**src/rtl/gpout_pkg.sv**
```systemverilog
// Shared constants for the gpout debug output bank.
package gpout_pkg;
  // Per-channel conditioning modes
  localparam logic [1:0] GP_RAW     = 2'd0;
  localparam logic [1:0] GP_SYNC    = 2'd1;
  localparam logic [1:0] GP_STRETCH = 2'd2;
  localparam logic [1:0] GP_TOGGLE  = 2'd3;

  // Default build parameters
  localparam int GP_NCH    = 6;
  localparam int GP_NSRC   = 64;
  localparam int GP_SEL_W  = 6;
  localparam int GP_STR_W  = 8;
  localparam int GP_DIV_CW = 16;
endpackage

```
**src/rtl/gpout_bank_if.sv**
```systemverilog
// Select/mode/source bus and conditioned outputs of the gpout bank.
interface gpout_bank_if
  import gpout_pkg::*;
#(
  parameter int NCH   = GP_NCH,
  parameter int NSRC  = GP_NSRC,
  parameter int SEL_W = GP_SEL_W,
  parameter int STR_W = GP_STR_W
);
  logic [NSRC-1:0]      i_src;
  logic [NCH*SEL_W-1:0] i_sel;
  logic [NCH*2-1:0]     i_mode;
  logic [STR_W-1:0]     i_stretch;
  logic [3:0]           i_div;
  logic [NCH-1:0]       o_gpout;
  logic                 o_clk_div;

  modport master (output i_src, i_sel, i_mode, i_stretch, i_div,
                  input  o_gpout, o_clk_div);
  modport slave  (input  i_src, i_sel, i_mode, i_stretch, i_div,
                  output o_gpout, o_clk_div);
endinterface

```
**src/rtl/gpout_chan.sv**
```systemverilog
// One gpout channel: source select, sync chain, edge detect,
// pulse stretcher, edge toggle and clear-on-reconfiguration.
module gpout_chan
  import gpout_pkg::*;
#(
  parameter int NSRC  = GP_NSRC,
  parameter int SEL_W = GP_SEL_W,
  parameter int STR_W = GP_STR_W
) (
  input  logic             clk,
  input  logic             reset,
  input  logic [NSRC-1:0]  src,
  input  logic [SEL_W-1:0] sel,
  input  logic [1:0]       mode,
  input  logic [STR_W-1:0] stretch,
  output logic             gpout
);
  // Source bus padded to the full select range; out-of-range selects read 0
  logic [2**SEL_W-1:0] src_ext;
  logic                s;

  logic                q1, q2, q3;
  logic                start;
  logic [STR_W-1:0]    cnt;
  logic                tog;
  logic [SEL_W+1:0]    cfg_q;
  logic                cfg_chg;
  logic                rise;

  // Zero-extend the source bus so any select value indexes safely
  always_comb begin
    src_ext = '0;
    src_ext[NSRC-1:0] = src;
  end

  assign s       = src_ext[sel];
  assign cfg_chg = ({sel, mode} != cfg_q);
  assign rise    = q2 & ~q3;

  // Sync chain, stretcher and toggle; a config change wipes all history
  always_ff @(posedge clk) begin
    if (reset) begin
      q1    <= 1'b0;
      q2    <= 1'b0;
      q3    <= 1'b0;
      start <= 1'b0;
      cnt   <= '0;
      tog   <= 1'b0;
      cfg_q <= '0;
    end else if (cfg_chg) begin
      q1    <= 1'b0;
      q2    <= 1'b0;
      q3    <= 1'b0;
      start <= 1'b0;
      cnt   <= '0;
      tog   <= 1'b0;
      cfg_q <= {sel, mode};
    end else begin
      q1  <= s;
      q2  <= q1;
      q3  <= q2;
      tog <= tog ^ rise;
      if (rise) begin
        // start flag covers the first cycle, cnt the remaining 'stretch'
        start <= 1'b1;
        cnt   <= stretch;
      end else begin
        start <= 1'b0;
        if (!start && cnt != '0) cnt <= cnt - 1'b1;
      end
    end
  end

  // Output select; RAW bypasses all flops so reset/clock stay observable
  always_comb begin
    gpout = s;
    case (mode)
      GP_RAW:     gpout = s;
      GP_SYNC:    gpout = q2;
      GP_STRETCH: gpout = start | (cnt != '0);
      GP_TOGGLE:  gpout = tog;
    endcase
  end
endmodule

```
**src/rtl/gpout_bank.sv**
```systemverilog
// NCH-channel debug output mux with per-channel conditioning and a
// power-of-two clock divider output.
module gpout_bank
  import gpout_pkg::*;
#(
  parameter int NCH    = GP_NCH,
  parameter int NSRC   = GP_NSRC,
  parameter int SEL_W  = GP_SEL_W,
  parameter int STR_W  = GP_STR_W,
  parameter int DIV_CW = GP_DIV_CW
) (
  input  logic         clk,
  input  logic         reset,
  gpout_bank_if.slave  bus
);
  logic [NCH-1:0]    gp;
  logic [DIV_CW-1:0] ctr;
  logic              clk_div;

  for (genvar c = 0; c < NCH; c++) begin : g_chan
    gpout_chan #(
      .NSRC  (NSRC),
      .SEL_W (SEL_W),
      .STR_W (STR_W)
    ) u_chan (
      .clk     (clk),
      .reset   (reset),
      .src     (bus.i_src),
      .sel     (bus.i_sel[c*SEL_W +: SEL_W]),
      .mode    (bus.i_mode[c*2 +: 2]),
      .stretch (bus.i_stretch),
      .gpout   (gp[c])
    );
  end

  // Free-running counter; the selected tap is registered for a clean edge
  always_ff @(posedge clk) begin
    if (reset) begin
      ctr     <= '0;
      clk_div <= 1'b0;
    end else begin
      ctr     <= ctr + 1'b1;
      clk_div <= ctr[bus.i_div];
    end
  end

  assign bus.o_gpout   = gp;
  assign bus.o_clk_div = clk_div;
endmodule

```
**src/flat_wrapper.sv**
```systemverilog
// flat-port wrapper written by rule: the top's interface ports become plain ports
module gpout_bank_flat import gpout_pkg::*;
#(
  parameter int NCH    = GP_NCH,
  parameter int NSRC   = GP_NSRC,
  parameter int SEL_W  = GP_SEL_W,
  parameter int STR_W  = GP_STR_W,
  parameter int DIV_CW = GP_DIV_CW
)
  (clk, reset, bus_i_src, bus_i_sel, bus_i_mode, bus_i_stretch, bus_i_div, bus_o_gpout, bus_o_clk_div);
  gpout_bank_if #(.NCH(NCH), .NSRC(NSRC), .SEL_W(SEL_W), .STR_W(STR_W)) bus_i ();
  input  logic clk;
  input  logic reset;
  input wire logic [$bits(bus_i.i_src)-1:0] bus_i_src;
  input wire logic [$bits(bus_i.i_sel)-1:0] bus_i_sel;
  input wire logic [$bits(bus_i.i_mode)-1:0] bus_i_mode;
  input wire logic [$bits(bus_i.i_stretch)-1:0] bus_i_stretch;
  input wire logic [$bits(bus_i.i_div)-1:0] bus_i_div;
  output wire logic [$bits(bus_i.o_gpout)-1:0] bus_o_gpout;
  output wire logic [$bits(bus_i.o_clk_div)-1:0] bus_o_clk_div;
  assign bus_i.i_src = bus_i_src;
  assign bus_i.i_sel = bus_i_sel;
  assign bus_i.i_mode = bus_i_mode;
  assign bus_i.i_stretch = bus_i_stretch;
  assign bus_i.i_div = bus_i_div;
  assign bus_o_gpout = bus_i.o_gpout;
  assign bus_o_clk_div = bus_i.o_clk_div;
  gpout_bank #(.NCH(NCH), .NSRC(NSRC), .SEL_W(SEL_W), .STR_W(STR_W), .DIV_CW(DIV_CW)) u_core (.clk(clk), .reset(reset), .bus(bus_i));
endmodule
```
**config.mk**
```make
export PLATFORM = ihp-sg13g2
export DESIGN_NAME = gpout_bank_flat
export DESIGN_NICKNAME = d
export VERILOG_FILES = /design/src/rtl/gpout_pkg.sv /design/src/rtl/gpout_bank_if.sv /design/src/rtl/gpout_chan.sv /design/src/rtl/gpout_bank.sv /design/src/flat_wrapper.sv
export SDC_FILE = /design/constraint.sdc
export NUM_CORES = 1
export LEC_CHECK = 0
export BUFFER_PORTS_ARGS = -buffer_cell sg13g2_buf_2
export CAP_MARGIN = 20
export CORE_AREA = 30 30 212 215
export CTS_CLUSTER_SIZE = 6
export DETAILED_ROUTE_END_ITERATION = 8
export DIE_AREA = 0 0 242 245
export PLACE_DENSITY = 0.82
export SETUP_SLACK_MARGIN = 0.2
export SLEW_MARGIN = 15
export SYNTH_ARGS = -nofsm -noshare
export SYNTH_HDL_FRONTEND = slang
export SYNTH_HIERARCHICAL = 1
export SYNTH_SLANG_ARGS = --single-unit
```
**constraint.sdc**
```tcl
create_clock -name clk -period 4.2 [get_ports clk]
set_input_delay 1.05 -clock clk [delete_from_list [all_inputs] [get_ports clk]]
set_output_delay 1.05 -clock clk [all_outputs]
set_load 0.1 [all_outputs]
```
==> flow_summary.json, run 1 <==
{
  "static-leakage-power_uw": 0.806,
  "cp.arrival_ps": 2650,
  "start_util_pct": 59.6,
  "die_w_um": 242,
  "routed_wl_um": 44300,
  "fin_nets": 1509,
  "synth.largest_area_cell": "dfrbpq_1",
  "synth_top_area_share_pct": 35.7,
  "register_area_mm2": 0.00701,
  "status": "finished with violations",
  "reg2reg_depth": 6,
  "dr.pass1.iters": 5,
  "synth_top_flop_cell": "dfrbpq_1",
  "drv_cap": 0,
  "via_count": 9268,
  "finalClockSkew_ps": 14.5,
  "rsz0062_at_grt": "no",
  "synth_xor_area_share_pct": 6.59,
  "hold_violations": 0,
  "holdPathStages": 2,
  "die_h_um": 245,
  "r2r-start": "u_core/g_chan[4].u_chan/cfg_q[2]$_SDFFE_PP0P_",
  "root_buffer": "buf_8",
  "hold_path_end": "u_core/g_chan[3].u_chan/q2$_SDFF_PP0_",
  "post-cts-setup-buffers": 0,
  "drtIter0Drc": 754,
  "io_pins": 133,
  "syn_avg_cell_area_um2": 18.5,
  "n_antenna_cell": 0,
  "hpwl_um": 33800,
  "ys.warnings.count": 10,
  "grt_pass1_vias": 9172,
  "drc_errors": 0,
  "fin_crit_sh_pct": 88.1,
  "tns_ps": 0,
  "cts_num_sinks": 143,
  "port_buffers": 132,
  "die_area_mm2": 0.0593,
  "cts_tree": "done",
  "coreArea_mm2": 0.0329,
  "cp_max_fo": 8,
  "synthToLayoutAreaGrowth_pct": 15.1,
  "fmax_mhz": 270,
  "violations": "max-fanout violations",
  "hp-class": "reg -> reg",
  "taps": 0,
  "worstMarginPinSlew_ps": 446,
  "period_minus_slack_ps": 3700,
  "powerDensity_mw_per_mm2": 176,
  "cts_made_buffers": 49,
  "end_kind": "output pin",
  "clk_pin_slew_worst_paths_ps": 30,
  "required_ps": 3150,
  "nFillCells": 1478,
  "holdCritStartpoint": "u_core/g_chan[3].u_chan/q1$_SDFF_PP0_",
  "ys_seq_elements": 143,
  "r2r_slack_ps": 2730,
  "synth_compound_area_share_pct": 3.91,
  "yosysSeqAreaShare_pct": 35.7,
  "holdWs_ps": 257,
  "synth_area_leaders": "dfrbpq_1 (36%), mux4_1 (16%), nor2_1 (5.8%)",
  "r2r-end": "u_core/g_chan[4].u_chan/cnt[2]$_SDFFE_PP0P_",
  "globalRouteOverflowTotal": 0,
  "grt_pass1_wl_um": 66700,
  "syn_area_mm2": 0.0196,
  "drv_fanout": 1,
  "synthCells": 1062,
  "synthMuxAreaShare_pct": 22.0,
  "critical_path_class": "in -> out",
  "synth_common_cells": "nor2_1 (156), dfrbpq_1 (143), nor3_1 (106)",
  "synth.most_common_cell": "nor2_1",
  "worstSetupStartpointType": "input port",
  "grt_usage_pct": 9.73,
  "cts_hold_buffers": 0,
  "antenna_found_initial": 0,
  "via_per_inst": 6.64,
  "postCtsResizedCells": 0,
  "yosys.area_share.simple_pct": 23.2,
  "drive_above_1_share_pct": 16.6,
  "ir_drop_v": 0.00505,
  "setup_viol": 0,
  "gp_congestion": 0.615,
  "slew_violations": 0,
  "rows": 48,
  "synth_comb_area_leader": "simple AND/OR/NAND/NOR gates",
  "ant_nets": 0,
  "wire_per_inst_um": 31.7,
  "clk_path_buf_depth": 3,
  "grt_start_max_net_pins": 17,
  "h-tree-depth": 5,
  "multi_input_area_mm2": 0.0109,
  "max-slew-margin-rel_pct": 82.2,
  "clk_latency_ps": 380,
  "synthDistinctLibCells": 36
}
==> layout make-up <==
| class | count | share of cell area (%) |
|---|---|---|
| clock buffer | 49 | 6.66 |
| clock inverter | 15 | 0.362 |
| inverter | 43 | 1.04 |
| tie | 143 | 4.60 |
| sequential | 143 | 31.0 |
| timing repair buffer | 199 | 8.01 |
| multi-input combinational | 804 | 48.3 |
==> cell usage in the layout, fill, tap and decap left out, types with 23 or more instances in the layout <==
cell type    n
mux2_2      31
mux4_1      83
mux2_1      29
xor2_1      36
a221oi_1    23
buf_2      134
tiehi      143
dfrbpq_1   143
nor2b_1     44
xnor2_1     53
buf_8       33
nand2_1     36
inv_1       58
nor3_1     106
nor4_1      29
buf_1       61
nor2_1     156
==> stage by stage <==
stage / instances / worst slack (ps) / area, um^2 / util [%] / power, uW
floorplan: 1198 / 423 / 20600 / - / 2220
global placement: 1332 / 592 / 21000 / 63.8 / 2330
detailed placement: 1332 / 532 / 21000 / 63.8 / 2340
CTS: 1396 / 525 / 22600 / 68.6 / 3970
global route: 1396 / 394 / 22600 / 68.6 / 4070
finish: 1396 / 500 / 22600 / 68.6 / 3970
==> flip-flops by register name, summed over array words and instances, names as in the netlist <==
signal                      count
u_core/g_chan.u_chan/cnt       48
u_core/ctr                     16
u_core/bus.o_clk_div            1
u_core/g_chan.u_chan/tog        6
u_core/g_chan.u_chan/cfg_q     48
u_core/g_chan.u_chan/q1         6
u_core/g_chan.u_chan/start      6
u_core/g_chan.u_chan/q3         6
u_core/g_chan.u_chan/q2         6
==> critical path, cell delays in order <==
cell	delay [ps]
buf_2	150
buf_4	200
buf_2	190
mux2_2	150
a221oi_1	80
a221oi_1	190
a21oi_1	170
a221oi_1	210
buf_2	270
==> power breakdown <==
| group | total (uW) | switching (uW) | internal, uW |
|---|---|---|---|
| sequential | 1880 | 8.34 | 1870 |
| clock | 1630 | 489 | 1140 |
| combinational | 459 | 238 | 221 |
| total | 3970 | 735 | 3230 |
==> worst max-delay path by stage <==
| stage | from | end | slack [ps] | cells past startpoint |
|---|---|---|---|---|
| after floorplan | bus_i_sel[8] | bus_o_gpout[1] | 420 | 8 |
| after global placement | bus_i_sel[32] | bus_o_gpout[5] | 590 | 9 |
| after detailed placement | bus_i_sel[8] | bus_o_gpout[1] | 530 | 9 |
| after CTS | bus_i_sel[8] | bus_o_gpout[1] | 530 | 9 |
| after global routing | bus_i_sel[8] | bus_o_gpout[1] | 390 | 9 |
| final | bus_i_sel[8] | bus_o_gpout[1] | 500 | 9 |
==> per-layer routing <==
layer	share of wire (%)	vias to the layer above	global-route usage (%)	wire length, um
Metal4	7.8	4	1.43	3450
Metal2	50	4263	23.8	22000
Metal1	-	4560	-	-
Metal5	0.050	-	0	22
Metal3	43	441	14.7	18900
==> cell families (layout without fill, tap and decap cells) <==
kind of cell    Yosys count  count (layout)
compound gates           69              69
xor+xnor                 89              89
buf+inv                 108             306
flops                   143             143
mux                     143             143
other cells               7             143
simple gates            503             503
Note: power is estimated with default switching activity, not from simulation.
==> run 2, diff against run 1 <==
--- a/config.mk
+++ b/config.mk
@@ -7,11 +7,12 @@
 export LEC_CHECK = 0
 export BUFFER_PORTS_ARGS = -buffer_cell sg13g2_buf_2
 export CAP_MARGIN = 20
-export CORE_AREA = 30 30 212 215
+export CORE_AREA = 30 30 184 248
 export CTS_CLUSTER_SIZE = 6
 export DETAILED_ROUTE_END_ITERATION = 8
-export DIE_AREA = 0 0 242 245
+export DIE_AREA = 0 0 214 278
 export PLACE_DENSITY = 0.82
+export REMOVE_ABC_BUFFERS = 1
 export SETUP_SLACK_MARGIN = 0.2
 export SLEW_MARGIN = 15
 export SYNTH_ARGS = -nofsm -noshare
==> constraint.sdc (replaced) <==
create_clock -name clk -period 4.38 [get_ports clk]
set_input_delay 1.095 -clock clk [delete_from_list [all_inputs] [get_ports clk]]
set_output_delay 1.095 -clock clk [all_outputs]
set_load 0.1 [all_outputs]
==> run 2 against run 1 <==
Against the previous run:
- the run still ends with max-fanout violations unresolved
- global-route usage increased by 0.38 points
- via count increased by 3.9%
- clock power decreased by 3%
- cell area decreased by 0.39%
- non-clock buffer count increased by 5
- clock skew decreased by 4.3 ps
- count of clock-buffer cells in the layout unchanged
- sequential cell count unchanged
- register-to-register slack improved by 210 ps
- critical path depth unchanged
- final cell count increased by 0.36%
- hold slack got worse by 0.98 ps
- critical path type unchanged
- largest power group unchanged
- highest routed layer unchanged
==> flow_summary.json, run 2 (synthesis gave the netlist of run 1 again) <==
{
  "critical_path_class": "in -> out",
  "io_pins": 133,
  "netSwitchingFraction_pct": 18.9,
  "holdWs_ps": 256,
  "hold_path_end": "u_core/g_chan[0].u_chan/q2$_SDFF_PP0_",
  "finalClockSkew_ps": 10.2,
  "combPwrFrac_pct": 11.3,
  "powerDensity_mw_per_mm2": 169,
  "required_ps": 3280,
  "top_regs": "u_core/g_chan.u_chan/cfg_q: 48 flops, u_core/g_chan.u_chan/cnt: 48 flops, u_core/ctr: 16 flops",
  "p_int_uw": 3090,
  "h-tree-depth": 5,
  "cp.arrival_ps": 2670,
  "holdPathStages": 2,
  "drc_errors": 0,
  "cp_max_fo": 8,
  "setup_viol": 0,
  "nFillCells": 1573,
  "port_buffers": 132,
  "holdCritStartpoint": "u_core/g_chan[0].u_chan/q1$_SDFF_PP0_",
  "p_clk_share_pct": 41.4,
  "grt_pass1_vias": 9281,
  "globalRouteOverflowTotal": 0,
  "cts_made_buffers": 49,
  "drv_cap": 0,
  "p_switching_uw": 721,
  "tns_ps": 0,
  "final_cell_mix": "nor2_1 (156), dfrbpq_1 (143), tiehi (143)",
  "slew_violations": 0,
  "via_count": 9625,
  "violations": "max-fanout violations",
  "hold_violations": 0,
  "ir_drop_v": 0.00409,
  "dr.pass1.iters": 5,
  "worstSetupStartpointType": "input port",
  "root_buffer": "buf_8",
  "clk_path_buf_depth": 3,
  "drv_fanout": 1,
  "grt_usage_pct": 10.1,
  "die_area_mm2": 0.0595,
  "max-slew-margin-rel_pct": 85.0,
  "fin_ws_ps": 620,
  "static-leakage-power_uw": 0.803,
  "r2r-end": "u_core/g_chan[4].u_chan/cnt[6]$_SDFFE_PP0P_",
  "period_minus_slack_ps": 3760,
  "cp-startpoint": "bus_i_sel[32]",
  "synthToLayoutAreaGrowth_pct": 14.7,
  "coreArea_mm2": 0.0331,
  "start_util_pct": 59.3,
  "grt_start_max_net_pins": 17,
  "wire_per_inst_um": 32.6,
  "cts_num_sinks": 143,
  "rows": 57,
  "clk_pin_slew_worst_paths_ps": 30,
  "die_w_um": 214,
  "p_seq_share_pct": 47.3,
  "hpwl_um": 34700,
  "via_per_inst": 6.87,
  "grt_pass1_wl_um": 68500,
  "drive_above_1_share_pct": 16.2,
  "cts_hold_buffers": 0,
  "postCtsResizedCells": 0,
  "clk_latency_ps": 370,
  "reg2reg_depth": 7,
  "fmax_mhz": 266,
  "worstMarginPinSlew_ps": 376,
  "die_h_um": 278,
  "drtIter0Drc": 942,
  "post-cts-setup-buffers": 0,
  "final_common_cell": "nor2_1",
  "ant_nets": 0,
  "routed_wl_um": 45700,
  "rsz0062_at_grt": "no",
  "n_antenna_cell": 0,
  "taps": 0,
  "gp_congestion": 0.586,
  "cts_tree": "done",
  "antenna_found_initial": 0,
  "fin_nets": 1514,
  "r2r-start": "u_core/g_chan[4].u_chan/cfg_q[6]$_SDFFE_PP0P_",
  "r2r_slack_ps": 2940,
  "status": "finished with violations",
  "end_kind": "output pin",
  "fin_util_pct": 68.0,
  "place_ws_ps": 614,
  "hp-class": "reg -> reg",
  "fin_crit_sh_pct": 85.8
}
==> run 2: cell types whose count changed in the layout (fill, tap and decap cells not counted), sizes merged <==
cell / change
buf: +5
==> run 2: critical path: stages <==
cell and delay (ps):
buf_2 150, buf_1 280, mux4_1 230, mux4_1 170, nor2_1 40, nor3_1 150
a21oi_1 120, a221oi_1 180, buf_2 260
==> run 2: through the flow <==
stage	area [um^2]	std cells	total power [uW]
after floorplan	19200	1133	2050
after global placement	20900	1337	2220
after detailed placement	20900	1337	2230
after CTS	22500	1401	3810
after global routing	22500	1401	3910
final	22500	1401	3810
==> run 2: area by class of cell <==
type                            instances  area (um^2)  area share [%]
Tie cell                              143         1040            4.61
Inverter                               43          234            1.04
Timing Repair Buffer                  204         1720            7.65
Clock buffer                           49         1500            6.69
Clock inverter                         15         81.6           0.363
Multi-Input combinational cell        804        10900            48.5
Sequential cell                       143         7010            31.1
==> run 2: routing by layer <==
metal / vias to the layer above / wire length (um) / global-route usage, %
Metal1: 4573 / - / -
Metal2: 4459 / 23400 / 27.2
Metal3: 578 / 18000 / 13.8
Metal4: 15 / 4250 / 0.989
Metal5: - / 71 / 0
==> run 2: worst max-delay path by stage <==
stage	endpoint	cells past startpoint
after detailed placement	bus_o_gpout[5]	9
after global placement	bus_o_gpout[5]	9
final	bus_o_gpout[5]	9
after CTS	bus_o_gpout[5]	9
after floorplan	bus_o_gpout[1]	6
after global routing	bus_o_gpout[5]	9
==> run 2: power by group through the flow <==
stage	logic (uW)	clock network, uW	registers [uW]
6_report	430	1580	1800
5_1_grt	456	1650	1800
4_1_cts	420	1590	1800
3_5_place_dp	418	0	1820
3_3_place_gp	410	0	1820
2_1_floorplan	230	0	1820
==> run 3, diff against run 2 <==
--- a/config.mk
+++ b/config.mk
@@ -5,13 +5,14 @@
 export SDC_FILE = /design/constraint.sdc
 export NUM_CORES = 1
 export LEC_CHECK = 0
+export ABC_AREA = 1
 export BUFFER_PORTS_ARGS = -buffer_cell sg13g2_buf_2
 export CAP_MARGIN = 20
-export CORE_AREA = 30 30 184 248
+export CORE_AREA = 30 30 189 255
 export CTS_CLUSTER_SIZE = 6
 export DETAILED_ROUTE_END_ITERATION = 8
-export DIE_AREA = 0 0 214 278
-export PLACE_DENSITY = 0.82
+export DIE_AREA = 0 0 219 285
+export PLACE_DENSITY = 0.81
 export REMOVE_ABC_BUFFERS = 1
 export SETUP_SLACK_MARGIN = 0.2
 export SLEW_MARGIN = 15
==> run 3 against run 2 <==
Against the previous run:
- the run still ends with max-fanout violations unresolved
- synthesized cell count increased by 66%
- clock skew decreased by 1.2 ps
- first-iteration DRC count increased by 12%
- utilization increased by 1.6 points
- register-to-register slack got worse by 200 ps
- clock power about the same
- sequential power about the same
- global-route usage increased by 0.88 points
- combinational power increased by 2%
- sequential cell count unchanged
- count of clock-buffer cells in the layout unchanged
- critical endpoint is now bus_o_gpout[2]
- largest cell class unchanged
==> flow_summary.json, run 3 <==
{
  "status": "finished with violations",
  "violations": "max-fanout violations",
  "hold_violations": 0,
  "rsz0062_at_grt": "no",
  "dr_wl_metal4_um": 5290,
  "setup_viol": 0,
  "placed_area_mm2": 0.0230,
  "ys.warnings.count": 10,
  "n_antenna_cell": 0,
  "die_area_mm2": 0.0624,
  "fin_crit_sh_pct": 87.2,
  "tns_ps": 0,
  "synth_area_leaders": "dfrbpq_1 (34%), nand3_1 (12%), nand2_1 (12%)",
  "via_count": 12900,
  "start_util_pct": 59.0,
  "ir_drop_v": 0.00641,
  "clk_latency_ps": 370,
  "nFillCells": 1864,
  "fin_area_mm2": 0.0246,
  "max-slew-margin-rel_pct": 89.8,
  "drv_cap": 0,
  "worstMarginPinSlew_ps": 256,
  "fmax_mhz": 262,
  "cts_num_sinks": 143,
  "grt_pass1_vias": 11900,
  "drc_errors": 0,
  "via_per_inst": 6.11,
  "final_cells": 2116,
  "end_kind": "output pin",
  "critical_path_class": "in -> out",
  "antenna_found_initial": 0,
  "cp_cell_sequence": "buf_2, buf_1, buf_1, buf_1, buf_1, nor2_1, nand3b_1, nand3_1, nand3_1, nand3_1, nand3_1, nand2_1, nand2_1, nand2_1, buf_2",
  "port_buffers": 132,
  "synthToLayoutAreaGrowth_pct": 17.9,
  "powerDensity_mw_per_mm2": 155,
  "coreArea_mm2": 0.0353,
  "worstSetupStartpointType": "input port",
  "synth_common_cells": "nand2_1 (331), nand3_1 (284), inv_1 (201)",
  "io_pins": 133,
  "clk_path_buf_depth": 3,
  "static-leakage-power_uw": 0.787,
  "grt_pass1_wl_um": 80300,
  "slew_violations": 0,
  "post-cts-setup-buffers": 0,
  "required_ps": 3280,
  "clk_pin_slew_worst_paths_ps": 30,
  "die_w_um": 219,
  "h-tree-depth": 5,
  "globalRouteOverflowTotal": 0,
  "cp.arrival_ps": 2720,
  "yosysSeqAreaShare_pct": 33.6,
  "routedLengthmetal2_um": 26900,
  "hpwl_um": 41400,
  "grt_start_max_net_pins": 17,
  "critPathSlowestCell": "buf_2",
  "synth.most_common_cell": "nand2_1",
  "synth_top_flop_cell": "dfrbpq_1",
  "finalClockSkew_ps": 8.95,
  "dr.pass1.iters": 4,
  "synth_top_area_share_pct": 33.6,
  "die_h_um": 285,
  "drv_fanout": 1,
  "postCtsResizedCells": 0,
  "final_cell_mix": "nand2_1 (331), nand3_1 (284), inv_1 (216)",
  "drtIter0Drc": 1058,
  "fin_nets": 2229,
  "slowest_delay_ps": 220,
  "top_regs": "u_core/g_chan.u_chan/cfg_q: 48 flops, u_core/g_chan.u_chan/cnt: 48 flops, u_core/ctr: 16 flops",
  "synth.largest_area_cell": "dfrbpq_1",
  "period_minus_slack_ps": 3820,
  "grt_usage_pct": 11.0,
  "cts_made_buffers": 49,
  "dp.cells": 2052,
  "cts_tree": "done",
  "ys_seq_elements": 143,
  "syn_area_mm2": 0.0208,
  "synthDistinctLibCells": 30,
  "routed_wl_um": 52700,
  "highest_layer": "Metal5",
  "taps": 0,
  "cts_hold_buffers": 0,
  "rows": 59,
  "syn_avg_cell_area_um2": 11.8,
  "synthCells": 1767,
  "final_common_cell": "nand2_1",
  "ant_nets": 0,
  "wire_per_inst_um": 24.9,
  "gp_congestion": 0.589,
  "drive_above_1_share_pct": 10.9,
  "hp-class": "reg -> reg",
  "root_buffer": "buf_8",
  "metal3_length_um": 20500,
  "cp_max_fo": 8
}
-- run 3: changes by cell type after synthesis, moves of 58 or more --
cell and change:
a21oi_1 +138, inv_1 +158, mux4_1 -83, nand2_1 +295, nand2b_1 +58, nand3_1 +262, nor3_1 -77, o21ai_1 +83
-- run 3: layer usage --
metal	up-vias	global-route usage (%)
Metal1	6377	-
Metal2	5769	29.4
Metal3	770	15.0
Metal4	5	1.34
Metal5	-	0
-- run 3: cell families (layout without fill, tap and decap cells) --
kind of cell / Yosys count / count (layout) / synth area share (%)
and+or+nand+nor: 969 / 969 / 39.3
buffers and inverters: 300 / 513 / 9.58
AOI/OAI and AO/OA: 276 / 276 / 12.2
DFF: 143 / 143 / 33.6
xor gates and xnor gates: 72 / 72 / 5.01
other: 7 / 143 / 0.244
-- run 3: layout make-up --
type | instances | area (um^2) | area share [%]
inverter | 208 | 1160 | 4.73
tie | 143 | 1040 | 4.22
clock inverter | 15 | 81.6 | 0.332
timing repair buffer | 241 | 1990 | 8.09
sequential | 143 | 7010 | 28.5
clock buffer | 49 | 1500 | 6.12
multi-input combinational | 1317 | 11800 | 48.0
-- run 3: final timing paths --
path / endpoint / slack (ps) / start / cells after the start
min reg2reg: u_core/g_chan[0].u_chan/start$_SDFF_PP0_ / 250 / u_core/g_chan[0].u_chan/q3$_SDFF_PP0_ / 1
max reg2reg: u_core/ctr[15]$_SDFF_PP0_ / 2740 / u_core/ctr[0]$_SDFF_PP0_ / 9
min: u_core/g_chan[0].u_chan/start$_SDFF_PP0_ / 250 / u_core/g_chan[0].u_chan/q3$_SDFF_PP0_ / 1
max: bus_o_gpout[2] / 560 / bus_i_sel[14] / 15
-- run 3: critical path, delay by kind of cell --
| kind | cells | cell delay [ps] |
|---|---|---|
| buffers and inverters | 6 | 980 |
| AND/OR/NAND/NOR | 9 | 650 |
-- run 3: per-stage QoR --
step / setup slack (ps) / hold slack [ps] / total power [uW] / utilization, %
after global routing: 420 / 267 / 3930 / 69.6
after detailed placement: 594 / 244 / 2240 / 65.1
after CTS: 592 / 252 / 3820 / 69.6
after floorplan: 1080 / 236 / 2040 / -
final: 562 / 250 / 3820 / 69.6
after global placement: 636 / 241 / 2230 / 65.1
-- run 3: where the power goes --
group / internal [uW] / switching (uW)
registers: 1790 / 7.27
clock network: 1090 / 484
logic: 153 / 284
total: 3040 / 776
